$ cat config.mk
export PLATFORM = asap7
export DESIGN_NAME = comp_result_collector
export DESIGN_NICKNAME = d
export VERILOG_FILES = /design/src/rtl/comp_pkg.sv /design/src/rtl/comp_result_collector_fifo.sv /design/src/rtl/comp_result_collector.sv
export SDC_FILE = /design/constraint.sdc
export NUM_CORES = 1
export LEC_CHECK = 0
export ABC_AREA = 1
export BUFFER_PORTS_ARGS = -buffer_cell BUFx2_ASAP7_75t_R
export CORE_AREA = 2 2 26.2 21.6
export CORNER = BC
export CTS_BUF_LIST = BUFx16f_ASAP7_75t_R
export DETAILED_ROUTE_END_ITERATION = 10
export DIE_AREA = 0 0 28.2 23.6
export PLACE_DENSITY = 0.69
export SKIP_LAST_GASP = 1
export SLEW_MARGIN = 20
export SYNTH_ARGS = -nofsm -noshare
export SYNTH_HDL_FRONTEND = slang
export SYNTH_SLANG_ARGS = --single-unit
$ cat constraint.sdc
# times in ps, capacitances in fF
create_clock -name clk -period 667 [get_ports clk]
set_input_delay 200.1 -clock clk [delete_from_list [all_inputs] [get_ports clk]]
set_output_delay 200.1 -clock clk [all_outputs]
set_load 5 [all_outputs]
$ cat src/rtl/comp_pkg.sv
`default_nettype none
// ----------------------------------------------------------------------------
// comp_pkg : shared result-bus types and collector FSM states
// Rev 1.0
// ----------------------------------------------------------------------------
package comp_pkg;

  localparam int DEFAULT_RESULT_WIDTH = 32;
  localparam int RESULT_VALID_BIT     = DEFAULT_RESULT_WIDTH;

  typedef struct packed {
    logic                            valid;
    logic [DEFAULT_RESULT_WIDTH-1:0] payload;
  } result_bus_t;

  typedef enum logic [1:0] {
    ST_IDLE    = 2'd0,
    ST_COLLECT = 2'd1,
    ST_DRAIN   = 2'd2
  } collector_state_t;

endpackage
`default_nettype wire

$ cat src/rtl/comp_result_collector_fifo.sv
`default_nettype none
// ----------------------------------------------------------------------------
// result_fifo : first-word fall-through FIFO with same-cycle push/pop
// Rev 1.0
// ----------------------------------------------------------------------------
module result_fifo #(
  parameter int WIDTH = 33,
  parameter int DEPTH = 8
) (
  input  logic                     clk,
  input  logic                     rst,
  input  logic                     i_push,
  input  logic                     i_pop,
  input  logic [WIDTH-1:0]         i_data,
  output logic [WIDTH-1:0]         o_data,
  output logic                     o_full,
  output logic                     o_empty,
  output logic [$clog2(DEPTH):0]   o_count
);

  localparam int AW = $clog2(DEPTH);
  localparam logic [AW:0] C_DEPTH = (AW+1)'(DEPTH);

  logic [WIDTH-1:0] r_mem [DEPTH];
  logic [AW-1:0]    r_wr;
  logic [AW-1:0]    r_rd;
  logic [AW:0]      r_count;
  logic             w_do_push;
  logic             w_do_pop;

  assign o_empty   = (r_count == '0);
  assign o_full    = (r_count == C_DEPTH);
  assign o_count   = r_count;
  assign o_data    = r_mem[r_rd];
  assign w_do_pop  = i_pop && !o_empty;
  // A pop frees the slot on the same edge, so a full FIFO still accepts a push.
  assign w_do_push = i_push && (!o_full || w_do_pop);

  always_ff @(posedge clk) begin
    if (rst) begin
      r_wr    <= '0;
      r_rd    <= '0;
      r_count <= '0;
    end else begin
      if (w_do_push) r_wr <= r_wr + AW'(1);
      if (w_do_pop)  r_rd <= r_rd + AW'(1);
      case ({w_do_push, w_do_pop})
        2'b10:   r_count <= r_count + (AW+1)'(1);
        2'b01:   r_count <= r_count - (AW+1)'(1);
        default: r_count <= r_count;
      endcase
    end
  end

  always_ff @(posedge clk) begin
    if (w_do_push) r_mem[r_wr] <= i_data;
  end

endmodule
`default_nettype wire

$ cat src/rtl/comp_result_collector.sv
`default_nettype none
// ----------------------------------------------------------------------------
// comp_result_collector : captures flagged chain results, frames and buffers them
// Rev 1.0
// ----------------------------------------------------------------------------
module comp_result_collector
  import comp_pkg::*;
#(
  parameter int RESULT_WIDTH = DEFAULT_RESULT_WIDTH,
  parameter int FIFO_DEPTH   = 8,
  parameter int RESULT_COUNT = 2
) (
  input  logic                               clk,
  input  logic                               rst,
  input  logic [RESULT_WIDTH:0]              input_result,
  input  logic                               input_enable,
  output logic [RESULT_WIDTH-1:0]            out_data,
  output logic                               out_valid,
  input  logic                               out_ready,
  output logic                               out_last,
  output logic                               frame_done,
  output logic                               overflow,
  output logic [$clog2(RESULT_COUNT+1)-1:0]  result_count
);

  localparam int             CW          = $clog2(RESULT_COUNT+1);
  localparam logic [CW-1:0]  C_FRAME_LEN = CW'(RESULT_COUNT);

  collector_state_t          r_state;
  collector_state_t          w_state_nxt;
  logic [RESULT_WIDTH:0]     r_cap;
  logic [CW-1:0]             r_count;
  logic [CW-1:0]             w_count_nxt;
  logic                      r_frame_done;
  logic                      r_overflow;
  logic                      w_overflow_nxt;
  logic                      w_cand;
  logic                      w_push_req;
  logic                      w_accept;
  logic                      w_tag_last;
  logic                      w_pop;
  logic                      w_pop_last;
  logic                      w_drain_exit;
  logic                      w_full;
  logic                      w_empty;
  logic [RESULT_WIDTH:0]     w_head;
  logic [$clog2(FIFO_DEPTH):0] w_unused_count;
  logic                      w_unused_enable;

  assign w_unused_enable = input_enable;

  result_fifo #(
    .WIDTH (RESULT_WIDTH + 1),
    .DEPTH (FIFO_DEPTH)
  ) u_fifo (
    .clk     (clk),
    .rst     (rst),
    .i_push  (w_push_req),
    .i_pop   (w_pop),
    .i_data  ({w_tag_last, r_cap[RESULT_WIDTH-1:0]}),
    .o_data  (w_head),
    .o_full  (w_full),
    .o_empty (w_empty),
    .o_count (w_unused_count)
  );

  assign out_valid    = !w_empty;
  assign out_data     = w_head[RESULT_WIDTH-1:0];
  assign out_last     = w_head[RESULT_WIDTH];
  assign frame_done   = r_frame_done;
  assign overflow     = r_overflow;
  assign result_count = r_count;

  assign w_cand     = r_cap[RESULT_WIDTH];
  assign w_pop      = out_valid && out_ready;
  assign w_pop_last = w_pop && w_head[RESULT_WIDTH];
  assign w_tag_last = ((r_count + CW'(1)) == C_FRAME_LEN);
  assign w_accept   = w_push_req && (!w_full || w_pop);

  always_ff @(posedge clk) begin
    if (rst) begin
      r_state      <= ST_IDLE;
      r_cap        <= '0;
      r_count      <= '0;
      r_frame_done <= 1'b0;
      r_overflow   <= 1'b0;
    end else begin
      r_state      <= w_state_nxt;
      r_cap        <= input_result;
      r_count      <= w_count_nxt;
      r_frame_done <= w_drain_exit;
      r_overflow   <= w_overflow_nxt;
    end
  end

  always_comb begin
    w_state_nxt    = r_state;
    w_count_nxt    = r_count;
    w_overflow_nxt = r_overflow;
    w_push_req     = 1'b0;
    w_drain_exit   = 1'b0;
    case (r_state)
      ST_IDLE, ST_COLLECT: begin
        w_push_req = w_cand;
        if (w_push_req && !w_accept) w_overflow_nxt = 1'b1;
        if (w_accept) begin
          w_count_nxt = r_count + CW'(1);
          w_state_nxt = w_tag_last ? ST_DRAIN : ST_COLLECT;
        end
      end
      ST_DRAIN: begin
        // Anything arriving here, including a next frame's first word, is excess.
        if (w_cand) w_overflow_nxt = 1'b1;
        if (w_pop_last) begin
          w_drain_exit = 1'b1;
          w_count_nxt  = '0;
          w_state_nxt  = ST_IDLE;
        end
      end
      default: w_state_nxt = ST_IDLE;
    endcase
  end

endmodule
`default_nettype wire

# After elaboration in Yosys (flattened, before gate mapping)
# Memories as Yosys holds them, arrays and structs flattened. A register that Yosys moved wholly into a read port is not among the register bits.
# Index checks and enable logic that the tools add are counted.
# word_totals
reg_bits	49
output_inout_bits	38
word_cells	61
mem_bits_rw	264
inputBits	37
memories	1
# mem_list
name	words	word_bits	rd	rd_ports_with_merged_regs	write_ports	line_no	rtl
u_fifo.r_mem	8	33	1	1	1	comp_result_collector_fifo.sv:24	logic [WIDTH-1:0] r_mem [DEPTH];
# classes
n_addsub	5
n_eq_ne	10
bitwise	1
muxes	16
reduce_logical	20
# op_table
op	count
$mux 2	4
$ne 2x2->1 const B	4
$pmux 2 s2	2
$pmux 4 s2	1
$add 3x1->3 const B	2
$eq 2x2->1 const B	3
$logic_and 1x1->1	6
$mux 1	6
$mux 3	2
$reduce_and 3->1	2
$add 4x1->4 const B	1
$eq 2x1->1 const B	2
$eq 4x4->1 const B	1
$logic_not 4->1	1
$reduce_bool 2->1	2
$reduce_or 2->1	2
$sub 4x1->4 const B	1
$logic_not 1->1	3
$add 2x1->2 const B	1
$logic_not 2->1	1
$logic_or 1x1->1	2
$pmux 1 s2	1
$reduce_and 2->1	1
$not 1->1	1

# Logic depth before layout (Yosys ltp)
# Gate-level depths: netlist of run 1.
# depth
depth_word	9
mapped_depth	10

# By module
# Synthesis of run 1 repeated with hierarchy kept, for this count alone.
# hier_totals
cells_unflattened	1603
area_unflattened_um2	206.759
# modules_own_cells
module	cells_each	seq_area_each_um2	area_each_um2	instances
result_fifo	1452	80.773	186.595	1
comp_result_collector	151	11.372	20.164	1

# Least setup slack after synthesis of run 1
# Ideal clock, no wire load.
# synth_timing
path_kind	register -> output
startpoint	register with a tool-made name
endpoint	output port out_data[10]
path_buffers	3
setup_slack_ps	281.9
arrival_ps	185.0
t_required_ps	466.9
path_stages_with_launch	9
cell_sequence	DFFHQNx1 > BUFx2 > INVx1 > BUFx2 > BUFx2 > AO21x1 > AO21x1 > AO21x1 > NAND2x1
# synth_rtl
element	line_no	rtl
to (decl)	comp_result_collector.sv:17	output logic [RESULT_WIDTH-1:0] out_data,

==> results of run 1 <==
-- layout make-up --
cell class | count | area [µm²]
Fill cell | 2191 | 258
Multi-Input combinational cell | 1016 | 99.0
Sequential cell | 316 | 92.2
Timing Repair Buffer | 97 | 7.71
Clock buffer | 17 | 5.45
Tap cell | 144 | 4.20
Inverter | 34 | 1.53
Clock inverter | 11 | 0.714
-- cells in the mapped netlist --
master      n
AND3x1     39
NOR2x1     23
AND4x2      3
OAI21x1   171
OA211x2     1
AND4x1     62
DFFHQNx1  316
OR4x1       2
BUFx8       1
INVx1      34
NAND2x1    56
NOR2x2      2
BUFx3      14
AO21x1    487
NAND2x2     5
AND3x2      1
BUFx2     128
BUFx4f      9
AOI21x1   112
BUFx12f     5
FAx1        1
OAI22x1     1
OA21x2      9
BUFx6f     22
AND2x2     41
BUFx4       1
-- stage by stage --
stage	setup WS [ps]	hold WS, ps	utilization, %	instance area, µm²
final	134	35.4	44.9	211
after floorplan	282	34.4	-	209
after global routing	121	36.0	44.9	211
after detailed placement	197	35.4	43.6	205
after global placement	196	35.2	43.6	205
after CTS	134	35.7	44.9	211
-- final timing paths --
kind | from | endpoint | slack [ps]
worst max-delay path | register | out_data[0] | 134
worst min register to register | u_fifo.r_mem[3][12] | u_fifo.r_mem[3][12] | 35
worst min-delay path | u_fifo.r_mem[3][12] | u_fifo.r_mem[3][12] | 35
worst max register to register | u_fifo.r_wr[2] | u_fifo.r_mem[0][32] | 262
-- state kept, by name, indices dropped and copies added (netlist names), named ones only --
| name | cells |
|---|---|
| u_fifo.r_mem | 264 |
| r_cap | 33 |
| frame_done | 1 |
| u_fifo.r_wr | 3 |
| u_fifo.o_count | 4 |
| overflow | 1 |
| r_state | 2 |
| result_count | 2 |
| u_fifo.r_rd | 3 |
-- worst max-delay path, cell delays in order, from the launching register on --
cell and delay, ps:
DFFHQNx1 37, BUFx3 41, INVx1 70, BUFx3 45
AO21x1 25, NAND2x1 11, BUFx2 21
-- cells by family (layout without fill, tap and decap cells) --
logic type | Yosys count | count (layout) | share of synthesized area (%)
buffers and inverters | 214 | 159 | 8.56
flip-flops | 316 | 316 | 44.1
AO/OA/AOI/OAI | 781 | 781 | 36.8
AND/OR/NAND/NOR | 234 | 234 | 10.5
adder cells (fa/ha/maj) | 1 | 1 | 0.0977
-- power breakdown --
part,leakage [µW],switching [µW],internal (µW)
Combinational,0.0821,291,229
Sequential,0.0441,77.6,871
Clock,0.00599,251,240
-- routing by layer --
metal | wire (µm) | track usage (%) | share of wire [%] | vias up
M7 | 0 | 0 | 0 | -
M6 | 0 | 0 | 0 | 0
M5 | 90 | 0.970 | 2.0 | 0
M4 | 433 | 1.65 | 9.6 | 84
M3 | 2220 | 16.4 | 49 | 778
M2 | 1780 | 19.1 | 39 | 7843
M1 | - | - | - | 5258
==> flow_summary.yaml, run 1 <==
final_layout:
  drive_above_1_share_pct: 12.9
  syn2layout_area_growth_pct: 0.900
  fin_cells: 1635
  nNetsFinal: 1520
  layout_commonest_cell: "AO21x1"
  diodes: 0
  layout_common_cells: "AO21x1 (487), DFFHQNx1 (313), OAI21x1 (171), AOI21x1 (112), BUFx2 (73)"
detailed_routing:
  wl_per_cell_um: 2.77
  drt_wl_total_um: 4530
  drt_iter0_markers: 266
  drtAntennaViolNets: 0
  first_pass_iters: 4
  via_count: 14000
  via_per_inst: 8.54
  drc: 0
place:
  post-dp-hpwl_um: 2450
  routabilityCongestion: 0.534
  dp_cells: 1607
  port_buffers: 73
logic_synthesis:
  syn_inst: 1546
  synth-warning-count: 1
  syn_avg_cell_area_um2: 0.135
  ys_ff_latch: 316
  synth_area_leader_cell: "DFFHQNx1"
  synthDistinctLibCells: 26
  netlist.area_leader.share_pct: 44.1
  ys_seq_area_share_pct: 44.1
  synth.area.top_cells: "DFFHQNx1 (44%), AO21x1 (20%), OAI21x1 (9.5%), AOI21x1 (6.3%), BUFx2 (4.5%)"
  netlist_area_um2: 209
  synth_fp_nets: 1584
cts:
  clock_path_buffers: 3
  cts_num_sinks: 316
  cts_tree: "done"
  clkLatencyLatePin_ps: 58
  clk_pin_slew_ps: 16
  hold_buffers: 0
  cts_setup_buffers: 0
  cts_resized: 0
  cts_buffers: 17
  htreeDepth: 1
  cts_root_buf: "BUFx16f"
sta:
  fin_skew_ps: 8.21
  slew_headroom_pct: 28.6
  timing.fmax_ghz: 1.88
  rsz0062_at_grt: "false"
  finalHoldViolCount: 0
  worst_pin_slew_ps: 229
  setup_viol: 0
  finalCriticalPeriod_ps: 533
  finalMaxSlewViolations: 0
  timing.final.crit_share_pct: 79.9
  tns_ps: 0
die:
  start_util_pct: 44.5
  die_x_um: 28.2
  core-area_um2: 469
  die_y_um: 23.6
  dieArea_um2: 666
  pin_count: 75
  rows: 72
global_route:
  grt_usage_pct: 7.90
  grt_start_max_net_pins: 137
  grt_pass1_vias: 12800
  grt_overflow: 0
  grt_pass1_wl_um: 6920
worst_setup_path:
  crit_path_max_fanout: 35
  crit_path_start_kind: "register"
  worst-endpoint-required_ps: 467
  reg2reg_depth: 4
  crit_type: "register to primary output"
  arrival_ps: 333
  end_kind: "primary output"
pwr:
  p_total_uw: 1960
  ir_worst_vdd_v: 0.00304
  p_per_area_nw_per_um2: 9290
  power.leakage_uw: 0.132
worst_hold_path:
  hold-path-cell-count: 1
  min_path_type: "register to register"
status:
  status: "completed"
job:
  drv_cap: 0
Power figures use the tool's default switching activity.
==> run 2, diff against run 1 <==
- PLACE_DENSITY: 0.69 -> 0.72
- clock period: 667 -> 478 ps (I/O delays scaled with it)
==> flow_summary.yaml, run 2 (same netlist as run 1, synthesis figures left out) <==
cts:
  cts_root_buf: "BUFx16f"
  clock_path_buffers: 3
  cts_tree: "done"
  clkLatencyLatePin_ps: 59
  htreeDepth: 1
  cts_resized: 0
  hold_buffers: 0
  cts_setup_buffers: 0
  cts_num_sinks: 316
  clk_pin_slew_ps: 14
  cts_buffers: 17
final_layout:
  drive_above_1_share_pct: 13.4
  largest_reg_flops: 264
  layout_common_cells: "AO21x1 (487), DFFHQNx1 (314), OAI21x1 (171), AOI21x1 (112), BUFx2 (73)"
  syn2layout_area_growth_pct: 1.47
  fin_cells: 1645
  post-route-util_pct: 45.2
  top_register: "u_fifo.r_mem"
  diodes: 0
  nNetsFinal: 1529
  layout_commonest_cell: "AO21x1"
  finalInstanceArea_um2: 212
sta:
  slew_headroom_pct: 39.9
  finalHoldViolCount: 0
  finalMaxSlewViolations: 0
  fin_skew_ps: 7.88
  tns_ps: 0
  setup_viol: 0
  worst_pin_slew_ps: 192
  timing.final.crit_share_pct: 95.2
  rsz0062_at_grt: "false"
  finalCriticalPeriod_ps: 455
  timing.fmax_ghz: 2.20
detailed_routing:
  wl_per_cell_um: 2.72
  drt-m2-wl_um: 1780
  first_pass_iters: 3
  m3_length_um: 2170
  drt_iter0_markers: 403
  drt_wl_total_um: 4480
  via_count: 14100
  via_per_inst: 8.54
  wl_m4_um: 438
  drc: 0
  drtAntennaViolNets: 0
worst_setup_path:
  crit_path_start_kind: "register"
  crit_path_max_fanout: 80
  end_kind: "primary output"
  crit_top_cell: "AO21x1"
  cp_slowest_cell: "DFFHQNx2"
  path_cells: "BUFx6f -> BUFx16f -> AO21x1 -> AO21x1 -> AO21x1 -> NAND2x1 -> BUFx2"
  worst_path_largest_cell_delay_ps: 48
  crit_buf_inv: 3
  arrival_ps: 312
  worst-endpoint-required_ps: 335
  critical_path.top_delay_family: "buffers and inverters"
  crit_type: "register to primary output"
die:
  die_y_um: 23.6
  die_x_um: 28.2
  pin_count: 75
  start_util_pct: 44.5
  rows: 72
  core-area_um2: 469
  dieArea_um2: 666
place:
  dp_cells: 1615
  dpl-instance-area_um2: 206
  post-dp-hpwl_um: 2590
  routabilityCongestion: 0.541
  port_buffers: 73
global_route:
  grt_pass1_vias: 12500
  grt-busiest-layer: "M2"
  grt_start_max_net_pins: 137
  grt_usage_pct: 7.78
  grt_overflow: 0
  grt_pass1_wl_um: 6830
  global_route.usage.m3_pct: 15.8
  m4_usage_pct: 1.46
  grt_use_m2_pct: 19.3
job:
  drv_cap: 0
worst_hold_path:
  min_path_type: "register to register"
pwr:
  p_per_area_nw_per_um2: 12900
  power_frac_clock_pct: 25.0
  ir_worst_vdd_v: 0.00402
  p_seq_share_pct: 48.3
  swShare_pct: 31.7
  net-switching-power_uw: 869
  power.internal_uw: 1870
  p_comb_share_pct: 26.7
  power.leakage_uw: 0.134
status:
  status: "completed"
==> run 2: cell count changes in the layout (fill, tap and decap cells not counted) <==
cell	delta
BUFx6f	+3
INVx5	-2
BUFx16f	+1
INVx3	+2
INVx2	+1
DFFHQNx2	-1
BUFx3	+5
DFFHQNx1	+1
==> run 2: path summary, 6_finish.rpt <==
kind | start | end | slack [ps] | cells past startpoint
setup / recovery | register | out_data[27] | 23 | 7
hold / removal | u_fifo.r_mem[3][6] | u_fifo.r_mem[3][6] | 36 | 1
setup reg to reg | u_fifo.r_wr[2] | u_fifo.r_mem[0][8] | 166 | 5
hold reg to reg | u_fifo.r_mem[3][6] | u_fifo.r_mem[3][6] | 36 | 1
==> run 2: worst reg2reg max path, stage delays in order (launching register included) <==
cell,delay (ps)
DFFHQNx1,53
BUFx3,59
AND2x2,73
NAND2x2,70
BUFx6f,34
OAI21x1,18
==> run 2: per-layer routing <==
| layer | part of all wire, % | vias up |
|---|---|---|
| M7 | 0 | - |
| M6 | 0 | 0 |
| M5 | 2.1 | 0 |
| M4 | 9.8 | 93 |
| M3 | 48 | 848 |
| M2 | 40 | 7836 |
| M1 | - | 5277 |
==> run 2: power groups by stage <==
| stage | Sequential (µW) | Clock, µW | Combinational (µW) |
|---|---|---|---|
| finish | 1320 | 686 | 732 |
| global route | 1330 | 715 | 767 |
| CTS | 1330 | 688 | 736 |
| detailed placement | 1360 | 0 | 734 |
| global placement | 1360 | 0 | 729 |
| floorplan | 1330 | 0 | 651 |
==> run 2: cell type report <==
type | instances | area [µm²]
tap | 144 | 4.20
clock buffer | 17 | 5.45
sequential | 316 | 92.2
fill | 2264 | 257
multi-input combinational | 1016 | 99.0
inverter | 34 | 1.53
clock inverter | 12 | 0.714
timing repair buffer | 106 | 8.91
==> run 2: stage by stage <==
step / setup WS (ps) / hold WS [ps] / power [µW]
2_1_floorplan: 150 / 34.4 / 1980
3_3_place_gp: 95.0 / 35.1 / 2090
3_5_place_dp: 92.8 / 35.5 / 2090
4_1_cts: 47.1 / 35.7 / 2750
5_1_grt: 29.1 / 36.3 / 2810
6_report: 22.8 / 35.7 / 2740
